## src/rtl/dense_2_packer.sv

```systemverilog
// Frame packer for the 128-bit bit-serial dense stage. It collects narrow beats MSB-first into
// frames and issues each frame as a single-cycle pulse, spaced at least ISSUE_GAP cycles apart.
module dense_2_packer #(
  parameter int unsigned IN_WIDTH   = 8,
  parameter int unsigned FRAME_BITS = 128,
  parameter int unsigned ISSUE_GAP  = 128
) (
  input  logic                  clk,
  input  logic                  rst,
  input  logic                  vld_in,
  input  logic [IN_WIDTH-1:0]   data_in,
  output logic                  rdy_in,
  output logic                  vld_out,
  output logic [FRAME_BITS-1:0] data_out,
  output logic                  drop_err
);

  localparam int unsigned BEATS = FRAME_BITS / IN_WIDTH;
  localparam int unsigned CW    = (BEATS > 1) ? $clog2(BEATS) : 1;
  localparam int unsigned GW    = (ISSUE_GAP > 1) ? $clog2(ISSUE_GAP) : 1;

  localparam logic [CW-1:0] LastBeat = CW'(BEATS - 1);
  localparam logic [GW-1:0] GapLoad  = GW'(ISSUE_GAP - 1);

  logic [CW-1:0]         beat_cnt_q;
  logic [FRAME_BITS-1:0] hold_q;
  logic                  hold_vld_q;
  logic [GW-1:0]         gap_cnt_q;

  logic [FRAME_BITS-1:0] frame_next;
  logic                  last_beat;
  logic                  issue_now;
  logic                  accept;
  logic                  load;

  always_comb begin
    last_beat = (beat_cnt_q == LastBeat);
    issue_now = hold_vld_q && (gap_cnt_q == '0);
    // Only a final beat can stall: it would overwrite a frame still waiting to issue.
    rdy_in    = !(last_beat && hold_vld_q && !issue_now);
    accept    = vld_in && rdy_in;
    load      = accept && last_beat;
  end

  // Single-beat frames need no shift register; the beat is the whole frame.
  if (BEATS > 1) begin : g_pack
    logic [FRAME_BITS-IN_WIDTH-1:0] pack_q;

    assign frame_next = {pack_q, data_in};

    always_ff @(posedge clk or posedge rst) begin
      if (rst) begin
        pack_q <= '0;
      end else if (accept) begin
        pack_q <= frame_next[FRAME_BITS-IN_WIDTH-1:0];
      end
    end
  end else begin : g_nopack
    assign frame_next = data_in;
  end

  always_ff @(posedge clk or posedge rst) begin
    if (rst) begin
      beat_cnt_q <= '0;
      hold_q     <= '0;
      hold_vld_q <= 1'b0;
      gap_cnt_q  <= '0;
      vld_out    <= 1'b0;
      data_out   <= '0;
      drop_err   <= 1'b0;
    end else begin
      if (accept) begin
        beat_cnt_q <= last_beat ? '0 : beat_cnt_q + CW'(1);
      end

      if (vld_in && !rdy_in) begin
        drop_err <= 1'b1;
      end

      if (load) begin
        hold_q <= frame_next;
      end

      // A load on the issuing edge keeps the hold stage occupied with the new frame.
      if (load) begin
        hold_vld_q <= 1'b1;
      end else if (issue_now) begin
        hold_vld_q <= 1'b0;
      end

      if (issue_now) begin
        data_out  <= hold_q;
        vld_out   <= 1'b1;
        gap_cnt_q <= GapLoad;
      end else begin
        vld_out <= 1'b0;
        if (gap_cnt_q != '0) begin
          gap_cnt_q <= gap_cnt_q - GW'(1);
        end
      end
    end
  end

endmodule

```

## config.mk

```make
export PLATFORM = asap7
export DESIGN_NAME = dense_2_packer
export DESIGN_NICKNAME = d
export VERILOG_FILES = /design/src/rtl/dense_2_packer.sv
export SDC_FILE = /design/constraint.sdc
export NUM_CORES = 1
export LEC_CHECK = 0
export ABC_AREA = 1
export BUFFER_PORTS_ARGS = -buffer_cell BUFx4_ASAP7_75t_R
export CAP_MARGIN = 5
export CORE_ASPECT_RATIO = 0.5
export CORE_UTILIZATION = 61
export CORNER = TC
export DETAILED_ROUTE_END_ITERATION = 7
export PLACE_DENSITY = 0.92
export SYNTH_ARGS = -nofsm -noshare
export SYNTH_HDL_FRONTEND = slang
export SYNTH_SLANG_ARGS = --single-unit
export TNS_END_PERCENT = 20
```

## constraint.sdc

```tcl
# times in ps, capacitances in fF
create_clock -name clk -period 1680 [get_ports clk]
set_input_delay 420 -clock clk [delete_from_list [all_inputs] [get_ports clk]]
set_output_delay 420 -clock clk [all_outputs]
set_load 2 [all_outputs]
```

# After elaboration in Yosys (flattened, before gate mapping)
# Index checks and enable logic that the tools add are counted.
# op_classes
add_sub_neg,2
eq_ne,1
mux,6
reduce_logical,12
# op_table
cell,count
7-bit 2-to-1 mux,2
7-bit logical NOT,1
7-bit nonzero test,1
7-bit by 1-bit subtractor with 7-bit output (second input constant),1
1-bit logical AND,6
4-bit by 1-bit adder with 4-bit output (second input constant),1
4-bit equality test (second input constant),1
4-bit 2-to-1 mux,1
2-bit nonzero test,2
1-bit 2-to-1 mux,3
1-bit logical NOT,2
# totals
ff_bits,390
input_bits,11
out_inout_bits,131
word_cells,29

# Longest topological paths before layout
# Gate-level depths: netlist of run 1.
# depth
word_depth,8
ltp_mapped,9
depth_no_buf,6

# Least setup slack after synthesis of run 1
# OpenSTA, ideal clock, no wires.
# synth_path
path_kind,reg2out
from,register gap_cnt_q[0]
to,output port rdy_in
t_arrival_ps,164.2
required_ps,1260.0
slack_ps,1095.8
stages_incl_launch_ff,6
path_buffers,0
cell_sequence,DFFASRHQNx1 AND2x2 NAND2x1 NOR2x1 NOR2x1 INVx1
# synth_between
elab_chain_len,5
# synth_rtl
item,line_no,rtl
"start, declared",28,logic [GW-1:0] gap_cnt_q;
"start signal, assigned",94,gap_cnt_q <= GapLoad;
"start signal, assigned",98,gap_cnt_q <= gap_cnt_q - GW'(1);
7-bit logical NOT,38,issue_now = hold_vld_q && (gap_cnt_q == '0);
1-bit logical AND,38,
1-bit logical NOT,40,rdy_in = !(last_beat && hold_vld_q && !issue_now);
1-bit logical AND,40,
1-bit logical NOT,40,
"end, declared",12,"output logic rdy_in,"
# Every way passes these cells.

# Final worst setup path of run 1
# layout_path
from,input port vld_in
to,register g_pack.pack_q[81]
# layout_between
elab_chain_len,1
# layout_rtl
item,line_no,rtl
"start, declared",10,"input logic vld_in,"
1-bit logical AND,41,accept = vld_in && rdy_in;
"end signal, assigned",55,pack_q <= frame_next[FRAME_BITS-IN_WIDTH-1:0];
"end, declared",47,logic [FRAME_BITS-IN_WIDTH-1:0] pack_q;
# Every way passes these cells.
# A chain may end at the register's enable or synchronous reset.

==> flow_summary.yaml, run 1 <==
outcome:
  status: "finished with violations"
  violations: "max-slew violations"
pwr:
  power_per_cell_area_nw_per_um2: 2480
  leakage_nw: 216
  peakVddDrop_uv: 1110
cts:
  root_buffer: "BUFx8"
  cts.sinks: 390
  cts_inserted_buffers: 19
  path_clk_slew_ps: 22
  ctsHoldBuffers: 0
  cts_resized: 0
  clk_path_buf_depth: 3
  clk_latency_ps: 92
  cts_setup_buffers: 0
  tritoncts: "built"
  h-tree-depth: 1
yosys:
  avgSynthCellArea_sq_um: 0.159
  netlist_instances: 1813
  syn-cell-area_sq_um: 289
  synth_seq_area_share_pct: 51.2
  synth_warnings: 1
  synth_seq_cells: 390
  synth_cell_types: 24
sta:
  setup_tns_ps: 0
  rsz0062_at_grt: "no"
  timing.slew.headroom_pct: -20.2
  fmax_mhz: 1250
  worst_hold_slack_ps: 55.6
  drv_slew: 180
  worst_pin_slew_ps: 385
  fin_crit_sh_pct: 47.7
  fin_ws_ps: 879
  finalHoldViolations: 0
  finalCriticalPeriod_ps: 801
  fin_skew_ps: 9.37
  setup_violations: 0
route:
  m4_length_um: 360
  wirelength_um: 4550
  wl_per_cell_um: 1.88
  vias_per_cell: 6.64
  vias: 16076
  wl_m3_um: 2550
  firstDrtPassIters: 5
  drt-initial-drc-count: 594
  wl_m2_um: 1510
  ant_nets: 0
  drc_errors: 0
layout:
  diodes: 0
  fill_cells: 1939
  final_nets: 2278
  final_area_sq_um: 322
  final_layout_size_suffix_gt1_share_pct: 13.3
  syn_to_final_growth_pct: 11.5
global_routing:
  grt_pass1_vias: 15157
  grt_pass1_wl_um: 7580
  grt-ovfl-total: 0
  grt_usage_pct: 9.85
  grt_max_degree: 164
floorplanning:
  num_rows: 56
  fp.dieArea_sq_um: 570
  start_util_pct: 62.2
  dieHeight_um: 17.4
  die_x_um: 32.8
  ios: 142
  core_area_sq_um: 465
setup_path:
  cp_cell_sequence: "BUFx4 > INVx1 > AOI21x1 > BUFx6f > BUFx10 > NAND2x1 > OAI21x1"
  max_stage_delay_ps: 108
  reg2regPathDepth: 8
  cp_slowest_cell: "BUFx10"
  critPathKind: "in -> reg"
  critPathTopFamily: "buffers and inverters"
  cp.depth: 7
  crit_start: "vld_in"
  worstReg2RegStart: "beat_cnt_q[0]$_DFFE_PP0P_"
  path_buf_inv: 4
  start_kind: "primary input"
  cp.required_ps: 1752
  cp.arrival_ps: 873
  regToRegEndpoint: "g_pack.pack_q[81]$_DFFE_PP0P_"
  ff2ff_setup_slack_ps: 1082
  cp_max_fo: 115
  critPathCaptureType: "flip-flop"
  worstSetupEndpoint: "g_pack.pack_q[81]$_DFFE_PP0P_"
placed_design:
  place_ws_ps: 903
  dp_hpwl_um: 3040
  portBuffers: 141
  placed_cell_area_sq_um: 314
  gp_congestion: 0.556
hold_path:
  hp-start: "g_pack.pack_q[89]$_DFFE_PP0P_"
  worstHoldPathType: "reg -> reg"
job:
  max_cap_violations: 0
-- report_power, final --
group          switching [W]  leakage [nW]  total, W  internal (W)
logic               0.000166           145  0.000270      0.000103
registers          0.0000412          58.4  0.000347      0.000306
clock network      0.0000907          11.7  0.000184     0.0000929
-- Yosys cell counts --
library cell | count | area (sq um)
NAND3x1 | 30 | 4.81
NOR2x1 | 135 | 11.8
AND3x1 | 1 | 0.0875
BUFx2 | 43 | 3.13
NAND3x2 | 100 | 29.2
AOI21x1 | 2 | 0.233
AND2x2 | 2 | 0.175
TIEHIx1 | 1 | 0.0437
NAND2x2 | 2 | 0.292
NAND2x1 | 255 | 22.3
NOR2x2 | 1 | 0.146
DFFASRHQNx1 | 390 | 148
BUFx6f | 26 | 3.79
XNOR2x2 | 1 | 0.160
BUFx3 | 30 | 2.62
AO21x1 | 134 | 11.7
BUFx4f | 2 | 0.233
BUFx12f | 11 | 2.89
XOR2x2 | 4 | 0.642
OA21x2 | 1 | 0.102
OR3x1 | 1 | 0.0875
AO32x1 | 1 | 0.117
INVx1 | 385 | 16.8
OAI21x1 | 255 | 29.7
-- cell type report --
cell class              instances  area [sq um]  share of cell area, %
flip-flops and latches        390           148                   45.9
multi-input cells             925           112                   34.6
tie cells                     390          17.1                   5.30
inverters                     385          16.9                   5.26
repair buffers                156          16.6                   5.16
clock buffers                  30          7.44                   2.31
well taps                     141          4.11                   1.28
clock inverters                 3         0.496                  0.154
-- cell families (layout without fill, tap and decap cells) --
group | Yosys count | after routing | share of synthesized area [%]
other cells | 1 | 390 | 0.0151
flops | 390 | 390 | 51.2
compound gates | 393 | 393 | 14.5
xor+xnor | 5 | 5 | 0.277
buf+inv | 497 | 574 | 10.2
simple gates | 527 | 527 | 23.8
-- worst min-delay path by stage --
stage                                      to  slack [ps]  cells past startpoint
2_1_floorplan    g_pack.pack_q[0]$_DFFE_PP0P_          55                      1
3_3_place_gp   g_pack.pack_q[116]$_DFFE_PP0P_          56                      1
3_5_place_dp   g_pack.pack_q[103]$_DFFE_PP0P_          57                      1
4_1_cts         g_pack.pack_q[80]$_DFFE_PP0P_          56                      1
5_1_grt         g_pack.pack_q[60]$_DFFE_PP0P_          57                      1
6_report        g_pack.pack_q[89]$_DFFE_PP0P_          56                      1
-- layer usage --
metal | part of all wire (%) | GRT usage (%) | vias up
M7 | 0 | 0 | -
M6 | 0 | 0 | 0
M5 | 2.9 | 1.61 | 0
M4 | 7.9 | 1.35 | 154
M3 | 56 | 22.2 | 912
M2 | 33 | 22.7 | 9096
M1 | - | - | 5914
-- worst reg2reg max path: cells and delay by family (launching register included) --
kind            cells  stage delay, ps
buf+inv             2             246
simple gates        4             216
compound gates      2              32
flops               1              77
-- flip-flops by register name, indices dropped and copies added, names as in the netlist --
| register | count |
|---|---|
| data_out | 128 |
| drop_err | 1 |
| hold_vld_q | 1 |
| vld_out | 1 |
| gap_cnt_q | 7 |
| hold_q | 128 |
| beat_cnt_q | 4 |
| g_pack.pack_q | 120 |
-- cells in the final DEF, fill, tap and decap left out --
master,count
AO21x1,134
XOR2x2,4
XNOR2x2,1
BUFx2,2
INVx3,2
NOR2x1,135
NAND2x2,2
INVx1,383
CKINVDCx10,1
DFFASRHQNx1,390
AOI21x1,2
BUFx10,8
NAND2x1,255
BUFx16f,16
AO32x1,1
NOR2x2,1
INVx4,2
NAND3x2,100
OAI21x1,255
AND2x2,2
NAND3x1,30
OR3x1,1
BUFx3,5
AND3x1,1
BUFx6f,4
BUFx8,10
BUFx4,141
TIEHIx1,390
OA21x2,1
-- metrics by stage --
stage          utilization (%)  power [W]  std cells
2_1_floorplan                -   0.000574       2202
3_3_place_gp              67.6   0.000615       2387
3_5_place_dp              67.6   0.000622       2387
4_1_cts                   69.3   0.000802       2420
5_1_grt                   69.3   0.000827       2420
6_report                  69.3   0.000800       2420
(Power assumes the default switching activity.)
==> run 2: changes to the inputs <==
==> constraint.sdc (replaced) <==
# times in ps, capacitances in fF
create_clock -name clk -period 780 [get_ports clk]
set_input_delay 195 -clock clk [delete_from_list [all_inputs] [get_ports clk]]
set_output_delay 195 -clock clk [all_outputs]
set_load 2 [all_outputs]
==> flow_summary.yaml, run 2 (synthesized netlist as in run 1, its figures left out) <==
outcome:
  status: "finished with violations"
  violations: "max-slew violations"
setup_path:
  critPathTopFamily: "simple AND/OR/NAND/NOR gates"
  cp.required_ps: 841
  cp_max_fo: 100
  critPathKind: "reg -> reg"
  max_stage_delay_ps: 115
  cp_slowest_cell: "NAND2x1"
  path_buf_inv: 1
  cp_cell_sequence: "NOR2x2 > NAND2x1 > NOR2x1 > AOI21x1 > BUFx10 > NAND2x1 > OAI21x1"
  start_kind: "flip-flop"
  critPathCaptureType: "flip-flop"
  crit_top_cell: "NAND2x1"
  cp.arrival_ps: 628
cts:
  ctsHoldBuffers: 0
  tritoncts: "built"
  cts_resized: 0
  path_clk_slew_ps: 19
  clk_latency_ps: 91
  clk_path_buf_depth: 3
  cts.sinks: 390
  cts_inserted_buffers: 19
  cts_setup_buffers: 0
  root_buffer: "BUFx8"
  h-tree-depth: 1
sta:
  finalHoldViolations: 0
  setup_tns_ps: 0
  fin_skew_ps: 10.3
  worst_pin_slew_ps: 353
  timing.slew.headroom_pct: -10.3
  rsz0062_at_grt: "no"
  drv_slew: 73
  fin_crit_sh_pct: 72.7
  fmax_mhz: 1760
  finalCriticalPeriod_ps: 567
  setup_violations: 0
pwr:
  leakage_nw: 217
  peakVddDrop_uv: 2070
  power_per_cell_area_nw_per_um2: 5300
route:
  vias_per_cell: 6.69
  vias: 16199
  ant_nets: 0
  wirelength_um: 4570
  firstDrtPassIters: 4
  drc_errors: 0
  drt-initial-drc-count: 484
  wl_per_cell_um: 1.89
floorplanning:
  core_area_sq_um: 465
  start_util_pct: 62.2
  dieHeight_um: 17.4
  fp.dieArea_sq_um: 570
  num_rows: 56
  ios: 142
  die_x_um: 32.8
placed_design:
  gp_congestion: 0.563
  portBuffers: 141
  numPlacedInstances: 2390
  dp_hpwl_um: 3100
global_routing:
  grt_usage_pct: 9.87
  grt_max_degree: 148
  grt-ovfl-total: 0
  grt_pass1_wl_um: 7640
  grt_pass1_vias: 15222
layout:
  diodes: 0
  final_layout_size_suffix_gt1_share_pct: 13.3
  reg_top3: "data_out (128), hold_q (128), g_pack.pack_q (120)"
  fill_cells: 1999
  final_nets: 2282
  final_cells: 2420
  syn_to_final_growth_pct: 11.5
  mostFrequentLayoutCells: "DFFASRHQNx1, TIEHIx1, INVx1"
hold_path:
  worstHoldPathType: "reg -> reg"
job:
  max_cap_violations: 0
run 2: cell count changes in the layout (fill, tap and decap cells not counted), sizes merged:
cell / change
CKINVDC: -1
INV: +1
run 2: layout make-up:
type                    instances  area, sq um  share of cell area, %
well taps                     141         4.11                   1.28
tie cells                     390         17.1                   5.29
multi-input cells             925          112                   34.6
clock inverters                 3        0.292                 0.0905
repair buffers                160         17.6                   5.45
inverters                     385         17.0                   5.27
clock buffers                  26         6.90                   2.14
flip-flops and latches        390          148                   45.9
run 2: per-stage QoR:
stage	hold WS [ps]	utilization [%]	total power, W	setup WS (ps)	instance area (sq um)
after floorplan	54.8	-	0.00123	50.0	306
after global placement	56.1	67.7	0.00133	264	315
after detailed placement	56.7	67.7	0.00134	260	315
after CTS	56.1	69.3	0.00171	250	322
after global routing	57.1	69.4	0.00177	225	322
final	55.7	69.4	0.00171	213	322
run 2: report_power, final:
part | switching [W] | internal [W]
registers | 0.0000886 | 0.000659
logic | 0.000358 | 0.000223
clock network | 0.000192 | 0.000188
total | 0.000638 | 0.00107
run 2: layer usage:
metal / wire [um] / up-vias / GRT usage, %
M5: 154 / 0 / 1.81
M4: 346 / 170 / 1.34
M2: 1550 / 9201 / 23.2
M1: - / 5917 / -
M3: 2530 / 911 / 21.8
M7: 0 / - / 0
M6: 0 / 0 / 0
run 2: path summary, 6_finish.rpt:
path                                          startpoint                            end  slack [ps]  cells after the start
max in group asynchronous                            rst   g_pack.pack_q[1]$_DFFE_PP0P_         425                      4
min reg2reg                g_pack.pack_q[84]$_DFFE_PP0P_  g_pack.pack_q[84]$_DFFE_PP0P_          56                      1
min in group asynchronous                            rst       data_out[47]$_DFFE_PP0P_         119                      2
max reg2reg                    beat_cnt_q[1]$_DFFE_PP0P_  g_pack.pack_q[88]$_DFFE_PP0P_         213                      7
min                        g_pack.pack_q[84]$_DFFE_PP0P_  g_pack.pack_q[84]$_DFFE_PP0P_          56                      1
max                            beat_cnt_q[1]$_DFFE_PP0P_  g_pack.pack_q[88]$_DFFE_PP0P_         213                      7
==> run 3: changes to the inputs <==
==> constraint.sdc (replaced) <==
# times in ps, capacitances in fF
create_clock -name clk -period 541 [get_ports clk]
set_input_delay 135.25 -clock clk [delete_from_list [all_inputs] [get_ports clk]]
set_output_delay 135.25 -clock clk [all_outputs]
set_load 2 [all_outputs]
==> flow_summary.yaml, run 3 (synthesized netlist as in run 1, its figures left out) <==
floorplanning:
  core_area_sq_um: 465
  fp.dieArea_sq_um: 570
  die_x_um: 32.8
  dieHeight_um: 17.4
  num_rows: 56
  start_util_pct: 62.2
  ios: 142
cts:
  cts_inserted_buffers: 19
  h-tree-depth: 1
  root_buffer: "BUFx8"
  cts_setup_buffers: 0
  clk_path_buf_depth: 3
  path_clk_slew_ps: 20
  clk_latency_ps: 91
  cts_resized: 0
  ctsHoldBuffers: 0
  tritoncts: "built"
  cts.sinks: 390
outcome:
  status: "finished with violations"
  violations: "max-slew violations"
sta:
  worst_pin_slew_ps: 324
  rsz0062_at_grt: "no"
  setup_violations: 0
  fmax_mhz: 2320
  fin_skew_ps: 10.8
  fin_crit_sh_pct: 79.7
  setup_tns_ps: 0
  drv_slew: 25
  finalCriticalPeriod_ps: 431
  finalHoldViolations: 0
  timing.slew.headroom_pct: -1.27
route:
  vias: 16248
  wl_m3_um: 2590
  m4_length_um: 384
  firstDrtPassIters: 4
  drt-initial-drc-count: 438
  wl_per_cell_um: 1.91
  ant_nets: 0
  wirelength_um: 4650
  vias_per_cell: 6.68
  drc_errors: 0
  wl_m2_um: 1550
job:
  max_cap_violations: 0
layout:
  reg_top3: "data_out (128), hold_q (128), g_pack.pack_q (120)"
  final_layout_size_suffix_gt1_share_pct: 13.7
  mostFrequentLayoutCells: "DFFASRHQNx1, TIEHIx1, INVx1"
  syn_to_final_growth_pct: 12.1
  diodes: 0
  final_nets: 2290
  final_cells: 2431
pwr:
  power_per_cell_area_nw_per_um2: 7660
  peakVddDrop_uv: 3200
  leakage_nw: 220
setup_path:
  critPathKind: "reg -> out"
  cp_slowest_cell: "DFFASRHQNx1"
  cp_cell_sequence: "AND2x2 > NAND2x1 > NOR2x1 > NOR2x1 > INVx1 > BUFx4"
  start_kind: "flip-flop"
  critPathCaptureType: "primary output"
  cp_max_fo: 4
  cp.required_ps: 406
  crit_top_cell: "NOR2x1"
  cp.arrival_ps: 296
  crit_start: "gap_cnt_q[0]$_DFFE_PP0P_"
  max_stage_delay_ps: 74
  worstReg2RegStart: "beat_cnt_q[1]$_DFFE_PP0P_"
global_routing:
  grt_max_degree: 193
  grt_pass1_wl_um: 7670
  grt_usage_pct: 9.99
  grt-ovfl-total: 0
  grt_pass1_vias: 15139
placed_design:
  numPlacedInstances: 2398
  dp_hpwl_um: 3160
  portBuffers: 141
  gp_congestion: 0.541
hold_path:
  hp-start: "g_pack.pack_q[80]$_DFFE_PP0P_"
  worstHoldPathType: "reg -> reg"
run 3: final timing paths:
| kind | endpoint | cells past startpoint | slack, ps |
|---|---|---|---|
| setup / recovery | rdy_in | 6 | 110 |
| hold / removal | g_pack.pack_q[80]$_DFFE_PP0P_ | 1 | 56 |
| setup reg to reg | g_pack.pack_q[89]$_DFFE_PP0P_ | 7 | 127 |
| hold reg to reg | g_pack.pack_q[80]$_DFFE_PP0P_ | 1 | 56 |
| max in group asynchronous | data_out[27]$_DFFE_PP0P_ | 4 | 267 |
| min in group asynchronous | vld_out$_DFF_PP0_ | 2 | 62 |
run 3: worst max-delay path: cells and delay by family, from the launching register on:
family,cells,cell delay [ps]
AND/OR/NAND/NOR,4,94
flip-flops,1,74
buffers and inverters,2,38
run 3: through the flow:
stage / utilization, % / hold slack (ps) / worst slack, ps / total power, W / instance area, sq um
floorplan: - / 54.8 / 53.9 / 0.00178 / 306
global placement: 68.1 / 56.1 / 166 / 0.00191 / 316
detailed placement: 68.1 / 56.6 / 165 / 0.00194 / 316
CTS: 69.7 / 56.3 / 108 / 0.00249 / 324
global route: 69.8 / 57.1 / 99.4 / 0.00256 / 324
finish: 69.8 / 55.7 / 110 / 0.00248 / 324
run 3: layout make-up:
class | count | area [sq um]
flip-flops and latches | 390 | 148
fillers | 1977 | 141
multi-input cells | 925 | 112
repair buffers | 168 | 19.0
tie cells | 390 | 17.1
inverters | 385 | 17.0
clock buffers | 29 | 7.12
well taps | 141 | 4.11
clock inverters | 3 | 0.350
run 3: where the power goes:
group | switching (W) | internal (W) | leakage [nW]
clock | 0.000282 | 0.000277 | 11.3
sequential | 0.000128 | 0.000950 | 58.4
combinational | 0.000520 | 0.000325 | 150
run 3: metal layers:
layer | global-route usage, % | up-vias | part of all wire, %
M1 | - | 5933 | -
M2 | 23.3 | 9234 | 33
M3 | 22.5 | 923 | 56
M4 | 1.34 | 158 | 8.3
M5 | 1.48 | 0 | 2.7
M6 | 0 | 0 | 0
M7 | 0 | - | 0
